===== config.mk =====
export PLATFORM = asap7
export DESIGN_NAME = imem_loader
export DESIGN_NICKNAME = d
export VERILOG_FILES = /design/src/rtl/kgp_pkg.sv /design/src/rtl/word_assembler.sv /design/src/rtl/imem_loader.sv
export SDC_FILE = /design/constraint.sdc
export NUM_CORES = 1
export LEC_CHECK = 0
export ABC_AREA = 1
export BUFFER_PORTS_ARGS = -buffer_cell BUFx2_ASAP7_75t_R
export CAP_MARGIN = 20
export CORE_ASPECT_RATIO = 0.5
export CORE_MARGIN = 1
export CORE_UTILIZATION = 60
export CORNER = BC
export CTS_BUF_LIST = BUFx16f_ASAP7_75t_R
export DETAILED_ROUTE_END_ITERATION = 10
export PLACE_DENSITY = 0.82
export REMOVE_ABC_BUFFERS = 1
export SETUP_SLACK_MARGIN = 5.0
export SYNTH_ARGS = -nofsm -noshare
export SYNTH_HDL_FRONTEND = slang
export SYNTH_HIERARCHICAL = 1
export SYNTH_MINIMUM_KEEP_SIZE = 0
export SYNTH_SLANG_ARGS = --single-unit

===== constraint.sdc =====
# times in ps, capacitances in fF
create_clock -name clk -period 785 [get_ports clk]
set_input_delay 78.5 -clock clk [delete_from_list [all_inputs] [get_ports clk]]
set_output_delay 78.5 -clock clk [all_outputs]
set_load 2 [all_outputs]

===== src/rtl/kgp_pkg.sv =====
// Shared types and constants for the KGP-RISC program loader.
package kgp_pkg;

  localparam int IMEM_ADDR_W = 6;

  typedef enum logic [2:0] {
    S_IDLE,
    S_LEN_HI,
    S_LEN_LO,
    S_DATA,
    S_CHECK,
    S_DONE,
    S_ERR
  } state_t;

  localparam logic [1:0] EC_NONE = 2'b00;
  localparam logic [1:0] EC_LEN  = 2'b01;
  localparam logic [1:0] EC_CSUM = 2'b10;

  // States in which the loader takes host bytes.
  function automatic logic is_load_state(state_t s);
    return (s == S_LEN_HI) || (s == S_LEN_LO) || (s == S_DATA) || (s == S_CHECK);
  endfunction

endpackage


===== src/rtl/word_assembler.sv =====
// Packs four accepted bytes, MSB first, into a 32-bit word.
module word_assembler (
  input  logic        clk,
  input  logic        rst_n,
  input  logic        i_clr,
  input  logic        i_acc,
  input  logic [7:0]  i_byte,
  output logic        o_word_valid,
  output logic [31:0] o_word
);

  logic [1:0]  r_cnt;
  logic [23:0] r_sh;

  // The 4th byte completes the word combinationally so the top can register it.
  assign o_word_valid = i_acc && (r_cnt == 2'd3);
  assign o_word       = {r_sh, i_byte};

  always_ff @(posedge clk or negedge rst_n) begin
    if (!rst_n) begin
      r_cnt <= '0;
      r_sh  <= '0;
    end else if (i_clr) begin
      r_cnt <= '0;
      r_sh  <= '0;
    end else if (i_acc) begin
      r_cnt <= r_cnt + 2'd1;
      r_sh  <= {r_sh[15:0], i_byte};
    end
  end

endmodule


===== src/rtl/imem_loader.sv =====
// Framed byte-stream loader for instruction memory; holds the core in reset
// until a full, checksum-verified image has been written.
module imem_loader
  import kgp_pkg::*;
#(
  parameter int ADDR_W = IMEM_ADDR_W
) (
  input  logic              clk,
  input  logic              reset,
  input  logic              start,
  input  logic              in_valid,
  input  logic [7:0]        in_data,
  output logic              in_ready,
  output logic              imem_we,
  output logic [ADDR_W-1:0] imem_addr,
  output logic [31:0]       imem_wdata,
  output logic              cpu_hold,
  output logic              done,
  output logic              err,
  output logic [1:0]        err_code
);

  localparam int unsigned DEPTH = 1 << ADDR_W;

  state_t            r_state, w_next;
  logic              r_in_ready, r_we, r_cpu_hold, r_done, r_err;
  logic [ADDR_W-1:0] r_addr;
  logic [31:0]       r_wdata;
  logic [1:0]        r_err_code, w_ec_next;
  logic [7:0]        r_len_hi, r_csum;
  logic [15:0]       r_nwords;
  logic [ADDR_W:0]   r_widx;
  logic              w_acc, w_arm, w_data_acc, w_word_valid, w_last;
  logic [31:0]       w_word;
  logic [15:0]       w_len;

  assign w_acc      = in_valid && r_in_ready;
  assign w_data_acc = w_acc && (r_state == S_DATA);
  assign w_len      = {r_len_hi, in_data};
  assign w_last     = (32'(r_widx) + 32'd1) == 32'(r_nwords);

  word_assembler u_asm (
    .clk         (clk),
    .rst_n       (reset),
    .i_clr       (w_arm),
    .i_acc       (w_data_acc),
    .i_byte      (in_data),
    .o_word_valid(w_word_valid),
    .o_word      (w_word)
  );

  always_comb begin
    w_next    = r_state;
    w_arm     = 1'b0;
    w_ec_next = r_err_code;
    case (r_state)
      S_IDLE, S_DONE, S_ERR: begin
        if (start) begin
          w_next    = S_LEN_HI;
          w_arm     = 1'b1;
          w_ec_next = EC_NONE;
        end
      end
      S_LEN_HI: if (w_acc) w_next = S_LEN_LO;
      S_LEN_LO: begin
        // Length is bounded here so the word index can never wrap.
        if (w_acc) begin
          if (32'(w_len) > DEPTH) begin
            w_next    = S_ERR;
            w_ec_next = EC_LEN;
          end else if (w_len == 16'd0) begin
            w_next = S_CHECK;
          end else begin
            w_next = S_DATA;
          end
        end
      end
      S_DATA: if (w_word_valid && w_last) w_next = S_CHECK;
      S_CHECK: begin
        if (w_acc) begin
          if (in_data == r_csum) begin
            w_next = S_DONE;
          end else begin
            w_next    = S_ERR;
            w_ec_next = EC_CSUM;
          end
        end
      end
      default: w_next = S_IDLE;
    endcase
  end

  always_ff @(posedge clk or negedge reset) begin
    if (!reset) begin
      r_state    <= S_IDLE;
      r_in_ready <= 1'b0;
      r_we       <= 1'b0;
      r_addr     <= '0;
      r_wdata    <= '0;
      r_cpu_hold <= 1'b1;
      r_done     <= 1'b0;
      r_err      <= 1'b0;
      r_err_code <= EC_NONE;
      r_len_hi   <= '0;
      r_nwords   <= '0;
      r_csum     <= '0;
      r_widx     <= '0;
    end else begin
      r_state    <= w_next;
      r_in_ready <= is_load_state(w_next);
      r_cpu_hold <= (w_next != S_DONE);
      r_done     <= (w_next == S_DONE);
      r_err      <= (w_next == S_ERR);
      r_err_code <= w_ec_next;
      r_we       <= w_word_valid;
      if (w_word_valid) begin
        r_addr  <= r_widx[ADDR_W-1:0];
        r_wdata <= w_word;
      end
      if (w_acc && r_state == S_LEN_HI) r_len_hi <= in_data;
      if (w_acc && r_state == S_LEN_LO) r_nwords <= w_len;
      if (w_arm) begin
        r_csum <= '0;
        r_widx <= '0;
      end else begin
        if (w_data_acc)   r_csum <= r_csum + in_data;
        if (w_word_valid) r_widx <= r_widx + 1'b1;
      end
    end
  end

  assign in_ready   = r_in_ready;
  assign imem_we    = r_we;
  assign imem_addr  = r_addr;
  assign imem_wdata = r_wdata;
  assign cpu_hold   = r_cpu_hold;
  assign done       = r_done;
  assign err        = r_err;
  assign err_code   = r_err_code;

endmodule

==> impl_metrics.py, run 1 <==
metrics = {
    "status": {
        "status": "finished clean",
    },
    "timing": {
        "timing.slew.headroom": 0.368,
        "finClkSkew_ps": 4.90,
        "period_needed_ps": 395,
        "period_share": 0.503,
        "worstMarginPinSlew_ps": 202,
        "setup_violations": 0,
        "grt_setup_unrepaired": "no",
        "timing.hold.ws_ps": 37.6,
        "layout_setup_ws_ps": 390,
        "final_max_slew_viol_count": 0,
        "hold_violations": 0,
        "tns_ps": 0,
        "fmax_mhz": 2530,
    },
    "layout": {
        "final_cell_area_um2": 102,
        "diodes": 0,
        "drive_above_1_share": 0.197,
        "nets": 778,
        "mostFrequentLayoutCell": "INVx1",
        "fillers": 723,
        "syn_to_final_growth_pct": 17.4,
        "fin_cells": 837,
        "final_cell_mix": "INVx1, DFFASRHQNx1, TIEHIx1",
    },
    "yosys": {
        "synthAdderAreaFrac": 0.0109,
        "synth-compound-area-share": 0.159,
        "synth_xor_area_frac": 0.0373,
        "yosys_warnings": 33,
        "synth_seq_cells": 113,
        "yosys.area.top_type": "DFFASRHQNx1",
        "seq_area_frac_synth": 0.494,
        "synth_area_um2": 86.7,
        "synth_top_area_share": 0.494,
        "synth.avg_cell_area_um2": 0.143,
        "synth_comb_area_leader": "simple AND/OR/NAND/NOR gates",
        "yosys.area_share.simple": 0.192,
        "synth_area_leaders": "DFFASRHQNx1, NOR2x1, INVx1",
        "synth_cells": 606,
        "yosysUniqueCellTypes": 37,
    },
    "cts": {
        "hold_buffers": 0,
        "clk_pin_slew_ps": 10,
        "cts_buffer_depth": 2,
        "cts_tree": "built",
        "cts_made_buffers": 17,
        "clock_sinks": 113,
        "cts_setup_buffers": 0,
        "clock_latency_ps": 46,
        "h-tree-depth": 4,
        "cts_resized": 0,
        "cts_root_buf": "BUFx16f",
    },
    "die": {
        "core_um2": 142,
        "num_rows": 31,
        "die_x_um": 19.0,
        "pin_count": 57,
        "start_util": 0.611,
        "die_height_um": 10.5,
        "die_area_um2": 199,
    },
    "placement": {
        "place_ws_ps": 364,
        "dp.cells": 805,
        "port_buffers": 56,
        "placed_area_um2": 94.8,
        "gp_congestion": 0.555,
        "hpwl_um": 1000,
    },
    "pwr": {
        "internal-power_mw": 0.613,
        "max-vdd-ir-drop_uv": 3590,
        "switchingPower_mw": 0.329,
        "p_leak_nw": 49.7,
        "combPwrFrac": 0.311,
        "p_seq_frac": 0.336,
        "clkPwrFrac": 0.353,
        "switching_share": 0.349,
        "power_density_nw_per_um2": 9260,
    },
    "routing": {
        "viasPerCell": 6.53,
        "ant_nets": 0,
        "drc_errors": 0,
        "wl_m4_um": 149,
        "drtIter0Drc": 136,
        "drt_wl_total_um": 1480,
        "wire_per_inst_um": 1.77,
        "m2_length_um": 561,
        "drtPass1Iterations": 6,
        "via_count": 5469,
        "wl_m3_um": 733,
    },
    "critical_path": {
        "slowest_delay_ps": 47,
        "cp.required_ps": 815,
        "crit_arrival_ps": 425,
        "slowest_stage": "NOR2x2",
        "path_class": "flip-flop to flip-flop",
        "worstPathMaxFanout": 38,
        "start_kind": "flip-flop",
        "crit_chain": "INVx1 > AND2x2 > AND2x2 > NAND2x1 > NOR2x2 > NAND3x1 > NOR2x1 > AND2x2 > NAND2x1 > NOR3x1 > NAND2x1 > NOR2x1 > AOI21x1 > NOR2x2 > INVx4",
        "cp-end-kind": "flip-flop",
    },
    "grt": {
        "grt_overflow": 0,
        "grtUsageTotal": 0.0952,
        "grt_max_degree": 64,
        "grt_pass1_wl_um": 2450,
        "grt_pass1_vias": 5033,
    },
    "job": {
        "maxCapViolations": 0,
    },
    "worst_hold_path": {
        "hp-class": "flip-flop to flip-flop",
    },
}
flip-flops by register name, summed over array words and instances (netlist names):
| register | count |
|---|---|
| r_csum | 8 |
| imem_we | 1 |
| in_ready | 1 |
| r_len_hi | 8 |
| err_code | 2 |
| cpu_hold | 1 |
| r_state | 3 |
| u_asm/r_sh | 24 |
| imem_addr | 6 |
| u_asm/r_cnt | 2 |
| imem_wdata | 32 |
| r_nwords | 16 |
| r_widx | 7 |
| done | 1 |
| err | 1 |
Yosys cell counts:
cell	number
INVx3	1
BUFx12f	1
OA21x2	13
TIEHIx1	2
AO22x1	1
AND3x1	18
AO21x1	61
DFFASRHQNx1	113
AND2x2	9
OR4x1	1
MAJx2	1
XOR2x2	10
NOR3x2	1
INVx4	2
INVx5	1
INVx1	132
NAND2x2	3
NAND3x2	1
AOI21x1	8
OAI21x1	10
BUFx2	25
OA211x2	3
NOR2x1	68
NAND2x1	40
BUFx6f	5
OAI22x1	25
BUFx3	1
OR3x1	2
AO32x1	8
NAND3x1	10
XOR2x1	2
OR2x2	4
FAx1	4
XNOR2x2	8
NOR3x1	6
INVx2	2
NOR2x2	4
cell families (layout without fill, tap and decap cells):
logic type	Yosys count	count (layout)
AO/OA/AOI/OAI	129	129
XOR/XNOR	20	20
buffers and inverters	170	228
other	2	113
flip-flops	113	113
AND/OR/NAND/NOR	167	167
adder cells (fa/ha/maj)	5	5
worst paths after layout:
kind,start,to,slack [ps],depth (start not counted)
min in group asynchronous,reset,imem_wdata[18],67,1
min reg2reg,u_asm/r_sh[18],u_asm/r_sh[18],38,1
max reg2reg,in_ready,cpu_hold,390,15
min,u_asm/r_sh[18],u_asm/r_sh[18],38,1
max,in_ready,cpu_hold,390,15
max in group asynchronous,reset,u_asm/r_sh[3],599,2
critical path: cells and delay by family (launching register included):
kind / cells / cell delay, ps
simple gates: 12 / 276
flops: 1 / 38
compound gates: 1 / 24
buf+inv: 2 / 14
routing by layer:
layer,track usage,vias up,share of wire
M7,0,-,0
M6,0,0,0
M5,0.0288,0,0.028
M4,0.0293,53,0.10
M3,0.186,306,0.49
M2,0.225,3053,0.38
M1,-,2057,-
power groups by stage:
stage          logic, mW  clock network [mW]  registers, mW
5_1_grt            0.307               0.342          0.320
6_report           0.293               0.333          0.317
4_1_cts            0.294               0.334          0.317
2_1_floorplan      0.234                   0          0.314
3_5_place_dp       0.292                   0          0.320
3_3_place_gp       0.289                   0          0.319
metrics by stage:
step / total power [mW] / util
floorplan: 0.548 / -
global placement: 0.608 / 0.668
detailed placement: 0.612 / 0.668
CTS: 0.945 / 0.717
global route: 0.970 / 0.717
finish: 0.942 / 0.717
final cells by class:
| type | instances | area (um^2) | share of cell area |
|---|---|---|---|
| repair buffers | 58 | 4.26 | 0.0418 |
| clock buffers | 17 | 5.45 | 0.0536 |
| clock inverters | 15 | 1.53 | 0.0150 |
| well taps | 62 | 1.81 | 0.0178 |
| tie cells | 113 | 4.94 | 0.0486 |
| multi-input cells | 321 | 34.7 | 0.341 |
| flip-flops and latches | 113 | 42.8 | 0.421 |
| inverters | 138 | 6.24 | 0.0613 |
Note: power is estimated with default switching activity, not from simulation.
==> inputs of run 2 (changes only) <==
==> constraint.sdc (replaced) <==
# times in ps, capacitances in fF
create_clock -name clk -period 366 [get_ports clk]
set_input_delay 36.6 -clock clk [delete_from_list [all_inputs] [get_ports clk]]
set_output_delay 36.6 -clock clk [all_outputs]
set_load 2 [all_outputs]
==> run 2 against run 1 <==
- via count up 0.86%
- critical path depth down 5
- routed wire length up 1.8%
- first-iteration DRC count up 27%
- final cell count up 0.60%
- sequential power up 110%
- sequential cell count unchanged
- clock skew up 1.9 ps
- non-clock buffer count up 5
- count of clock-buffer cells in the layout unchanged
- largest cell class unchanged
==> impl_metrics.py, run 2 (same netlist as run 1, synthesis figures left out) <==
metrics = {
    "timing": {
        "setup_violations": 0,
        "worstMarginPinSlew_ps": 186,
        "fmax_mhz": 2910,
        "hold_violations": 0,
        "period_needed_ps": 343,
        "finClkSkew_ps": 6.80,
        "tns_ps": 0,
        "timing.slew.headroom": 0.419,
        "period_share": 0.938,
        "grt_setup_unrepaired": "no",
        "final_max_slew_viol_count": 0,
    },
    "layout": {
        "syn_to_final_growth_pct": 17.5,
        "drive_above_1_share": 0.200,
        "nets": 783,
        "largest_register_ffs": 32,
        "final_cell_mix": "INVx1, DFFASRHQNx1, TIEHIx1",
        "fillers": 708,
        "mostFrequentLayoutCell": "INVx1",
        "diodes": 0,
    },
    "cts": {
        "cts_tree": "built",
        "cts_made_buffers": 17,
        "clock_latency_ps": 47,
        "hold_buffers": 0,
        "cts_resized": 0,
        "clock_sinks": 113,
        "clk_pin_slew_ps": 8,
        "h-tree-depth": 4,
        "cts_setup_buffers": 0,
        "cts_buffer_depth": 2,
        "cts_root_buf": "BUFx16f",
    },
    "routing": {
        "viasPerCell": 6.55,
        "drc_errors": 0,
        "top_layer": "M5",
        "wire_per_inst_um": 1.79,
        "drtIter0Drc": 173,
        "wl_m3_um": 752,
        "drtPass1Iterations": 4,
        "drt_wl_total_um": 1510,
        "via_count": 5516,
        "wl_m4_um": 153,
        "ant_nets": 0,
        "m2_length_um": 561,
    },
    "worst_hold_path": {
        "worstHoldPathCells": 2,
        "hp-class": "primary input to flip-flop",
    },
    "critical_path": {
        "crit_arrival_ps": 372,
        "cp-end-kind": "flip-flop",
        "worst-r2r-cell-count": 10,
        "cp.required_ps": 394,
        "path_class": "flip-flop to flip-flop",
        "worstPathMaxFanout": 61,
        "start_kind": "flip-flop",
    },
    "grt": {
        "grt_max_degree": 62,
        "grt_overflow": 0,
        "grt_pass1_vias": 5045,
        "grt_pass1_wl_um": 2450,
        "grtUsageTotal": 0.0961,
    },
    "status": {
        "status": "finished clean",
    },
    "die": {
        "pin_count": 57,
        "die_height_um": 10.5,
        "num_rows": 31,
        "start_util": 0.611,
        "die_area_um2": 199,
        "core_um2": 142,
        "die_x_um": 19.0,
    },
    "placement": {
        "port_buffers": 56,
        "hpwl_um": 1080,
        "gp_congestion": 0.578,
    },
    "pwr": {
        "max-vdd-ir-drop_uv": 8120,
        "p_leak_nw": 50.0,
        "power_density_nw_per_um2": 19700,
        "total_power_mw": 2.01,
    },
    "job": {
        "maxCapViolations": 0,
    },
}
[run 2: cell types whose count changed in the layout (fill, tap and decap cells not counted)]
| cell | before | now |
|---|---|---|
| INVx5 | 8 | 5 |
| INVx1 | 133 | 135 |
| CKINVDCx5p33 | 1 | 0 |
| BUFx3 | 2 | 7 |
| INVx4 | 4 | 6 |
[run 2: cell type report]
cell class	count	area [um^2]	share of cell area
clock buffer	17	5.45	0.0536
clock inverter	15	1.17	0.0115
inverter	138	6.24	0.0613
multi-input combinational	321	34.7	0.341
sequential	113	42.8	0.421
tap	62	1.81	0.0178
tie	113	4.94	0.0485
timing repair buffer	63	4.69	0.0461
[run 2: through the flow]
step	util	instances	instance area (um^2)	hold WS [ps]	setup slack, ps
after floorplan	-	685	88.6	10.8	-145
after detailed placement	0.671	810	95.2	37.8	29.4
final	0.717	842	102	13.1	22.6
after global placement	0.671	810	95.2	37.5	35.3
after global routing	0.717	842	102	12.0	12.5
after CTS	0.717	842	102	11.6	23.6
[run 2: worst max-delay path, stage by stage (launching register included)]
cell and delay [ps]:
DFFASRHQNx1 52, NOR2x1 17, AND2x2 28, AND2x2 30
NAND2x1 23, NOR2x2 15, BUFx3 37, INVx1 56
NOR2x1 19, INVx1 9, AND3x1 18
[run 2: final timing paths]
kind	slack, ps	end	from
setup / recovery	23	r_widx[0]	r_state[0]
hold / removal	13	imem_wdata[6]	in_data[6]
setup reg to reg	23	r_widx[0]	r_state[0]
hold reg to reg	38	u_asm/r_sh[23]	u_asm/r_sh[23]
max in group asynchronous	244	imem_wdata[15]	reset
min in group asynchronous	26	imem_wdata[18]	reset
[run 2: metal layers]
metal | vias up | global-route usage
M1 | 2067 | -
M2 | 3055 | 0.225
M3 | 343 | 0.193
M4 | 51 | 0.0252
M5 | 0 | 0.0290
M6 | 0 | 0
M7 | - | 0
[run 2: where the power goes]
part	leakage [nW]	total [mW]	switching, mW	internal, mW
logic	30.7	0.632	0.324	0.308
clock network	6.36	0.695	0.251	0.444
registers	12.9	0.681	0.119	0.562
==> inputs of run 3 (changes only) <==
--- a/config.mk
+++ b/config.mk
@@ -6,15 +6,15 @@
 export NUM_CORES = 1
 export LEC_CHECK = 0
 export ABC_AREA = 1
-export BUFFER_PORTS_ARGS = -buffer_cell BUFx2_ASAP7_75t_R
 export CAP_MARGIN = 20
-export CORE_ASPECT_RATIO = 0.5
+export CORE_ASPECT_RATIO = 1.2
 export CORE_MARGIN = 1
 export CORE_UTILIZATION = 60
 export CORNER = BC
 export CTS_BUF_LIST = BUFx16f_ASAP7_75t_R
 export DETAILED_ROUTE_END_ITERATION = 10
-export PLACE_DENSITY = 0.82
+export DONT_BUFFER_PORTS = 1
+export PLACE_DENSITY = 0.78
 export REMOVE_ABC_BUFFERS = 1
 export SETUP_SLACK_MARGIN = 5.0
 export SYNTH_ARGS = -nofsm -noshare
==> run 3 against run 2 <==
- clock power up 3%
- utilization down 1.0 points
- first-iteration DRC count down 8.1%
- worst setup slack better by 28 ps
- die area down 1.4%
- worst hold slack worse by 13 ps
- sequential power about the same
- critical path type unchanged
- largest cell class unchanged
- highest routed layer unchanged
==> impl_metrics.py, run 3 (same netlist as run 1, synthesis figures left out) <==
metrics = {
    "layout": {
        "mostFrequentLayoutCell": "INVx1",
        "nets": 735,
        "syn_to_final_growth_pct": 15.3,
        "final_cell_mix": "INVx1, DFFASRHQNx1, TIEHIx1",
        "largest_register_ffs": 32,
        "diodes": 0,
        "drive_above_1_share": 0.152,
        "final_util": 0.707,
    },
    "timing": {
        "fmax_mhz": 3170,
        "setup_violations": 0,
        "period_needed_ps": 315,
        "worstMarginPinSlew_ps": 203,
        "timing.hold.ws_ps": 0.600,
        "grt_setup_unrepaired": "no",
        "finClkSkew_ps": 10.2,
        "layout_setup_ws_ps": 50.9,
        "timing.slew.headroom": 0.367,
        "final_max_slew_viol_count": 0,
        "hold_violations": 0,
        "period_share": 0.861,
    },
    "die": {
        "pin_count": 57,
        "num_rows": 48,
        "die_height_um": 15.2,
        "die_x_um": 13.0,
        "core_um2": 141,
        "die_area_um2": 197,
        "start_util": 0.613,
    },
    "pwr": {
        "total_power_mw": 1.94,
        "max-vdd-ir-drop_uv": 7970,
        "power_density_nw_per_um2": 19400,
        "p_leak_nw": 47.8,
    },
    "routing": {
        "drtIter0Drc": 159,
        "viasPerCell": 6.39,
        "wl_m4_um": 149,
        "drtPass1Iterations": 4,
        "drt_wl_total_um": 1500,
        "wire_per_inst_um": 1.81,
        "m2_length_um": 505,
        "drc_errors": 0,
        "wl_m3_um": 791,
        "via_count": 5287,
        "ant_nets": 0,
    },
    "worst_hold_path": {
        "worstHoldStart": "in_data[7]",
        "hp-class": "primary input to flip-flop",
    },
    "cts": {
        "h-tree-depth": 4,
        "cts_made_buffers": 17,
        "clock_latency_ps": 51,
        "clock_sinks": 113,
        "cts_root_buf": "BUFx16f",
        "cts_buffer_depth": 2,
        "cts_tree": "built",
        "clk_pin_slew_ps": 9,
    },
    "critical_path": {
        "startpoint": "r_state[0]",
        "worstPathMaxFanout": 10,
        "crit_arrival_ps": 347,
        "rrSetupSlack_ps": 51,
        "cp.required_ps": 398,
        "worstReg2RegStart": "r_state[0]",
        "worst-r2r-cell-count": 15,
        "path_class": "flip-flop to flip-flop",
        "r2r_end": "cpu_hold",
        "cp-end-kind": "flip-flop",
        "start_kind": "flip-flop",
        "crit_end": "cpu_hold",
    },
    "placement": {
        "place_ws_ps": 57.1,
        "hpwl_um": 1020,
        "port_buffers": 0,
        "gp_congestion": 0.546,
    },
    "status": {
        "status": "finished clean",
    },
    "grt": {
        "grt_max_degree": 114,
        "grtUsageTotal": 0.0976,
        "grt_pass1_wl_um": 2440,
        "grt_pass1_vias": 5050,
        "grt_overflow": 0,
    },
    "job": {
        "maxCapViolations": 0,
    },
}
run 3: changes by cell type in the layout (fill, tap and decap cells not counted):
cell,before,now
BUFx8,0,1
CKINVDCx5p33,0,2
INVx2,3,4
BUFx3,7,3
INVx4,6,5
INVx5,5,6
BUFx2,56,11
INVx1,135,132
run 3: how the worst min path moves through the flow:
stage	end	slack, ps	cells past startpoint
after floorplan	cpu_hold	11	0
after global placement	imem_wdata[29]	26	0
after detailed placement	imem_wdata[29]	24	0
after CTS	r_len_hi[6]	0.7	2
after global routing	r_len_hi[1]	0.1	2
final	imem_wdata[7]	0.6	2
run 3: timing repair:
item	in CTS	in global routing
hold buffers	9	3
setup buffers	0	0
endpoints found under the hold margin	135	6
run 3: worst max-delay path, cell delays in order, from the launching register on:
cell	delay, ps
DFFASRHQNx1	53
NOR2x1	17
AND2x2	28
AND2x2	29
NAND2x1	24
NOR2x2	15
NAND3x1	17
NOR2x1	11
AND2x2	15
NAND2x1	9
NOR3x1	10
NAND2x1	11
NOR2x1	9
AOI21x1	24
NOR2x2	16
INVx4	6
run 3: per-layer routing:
layer  GRT usage  vias up  part of all wire
M7             0        -                 0
M1             -     1971                 -
M5        0.0332        0             0.033
M3         0.203      324              0.53
M2         0.211     2939              0.34
M4        0.0316       53              0.10
M6             0        0                 0
run 3: where the power goes:
part	leakage [nW]	internal [mW]	total, mW	switching (mW)
combinational	28.3	0.246	0.549	0.303
clock	6.55	0.450	0.713	0.263
sequential	12.9	0.562	0.678	0.117
run 3: layout make-up:
| class | count | area, um^2 |
|---|---|---|
| Sequential cell | 113 | 42.8 |
| Timing Repair Buffer | 15 | 1.24 |
| Fill cell | 714 | 41.4 |
| Inverter | 138 | 6.24 |
| Clock inverter | 15 | 1.75 |
| Tap cell | 96 | 2.80 |
| Multi-Input combinational cell | 321 | 34.7 |
| Clock buffer | 17 | 5.45 |
| Tie cell | 113 | 4.94 |
run 3: per-stage QoR:
stage / setup TNS, ps / std cells / area [um^2]
floorplan: -2113 / 685 / 88.6
global placement: 0 / 784 / 91.8
detailed placement: 0 / 784 / 91.8
CTS: 0 / 825 / 99.7
global route: 0 / 828 / 99.9
finish: 0 / 828 / 99.9
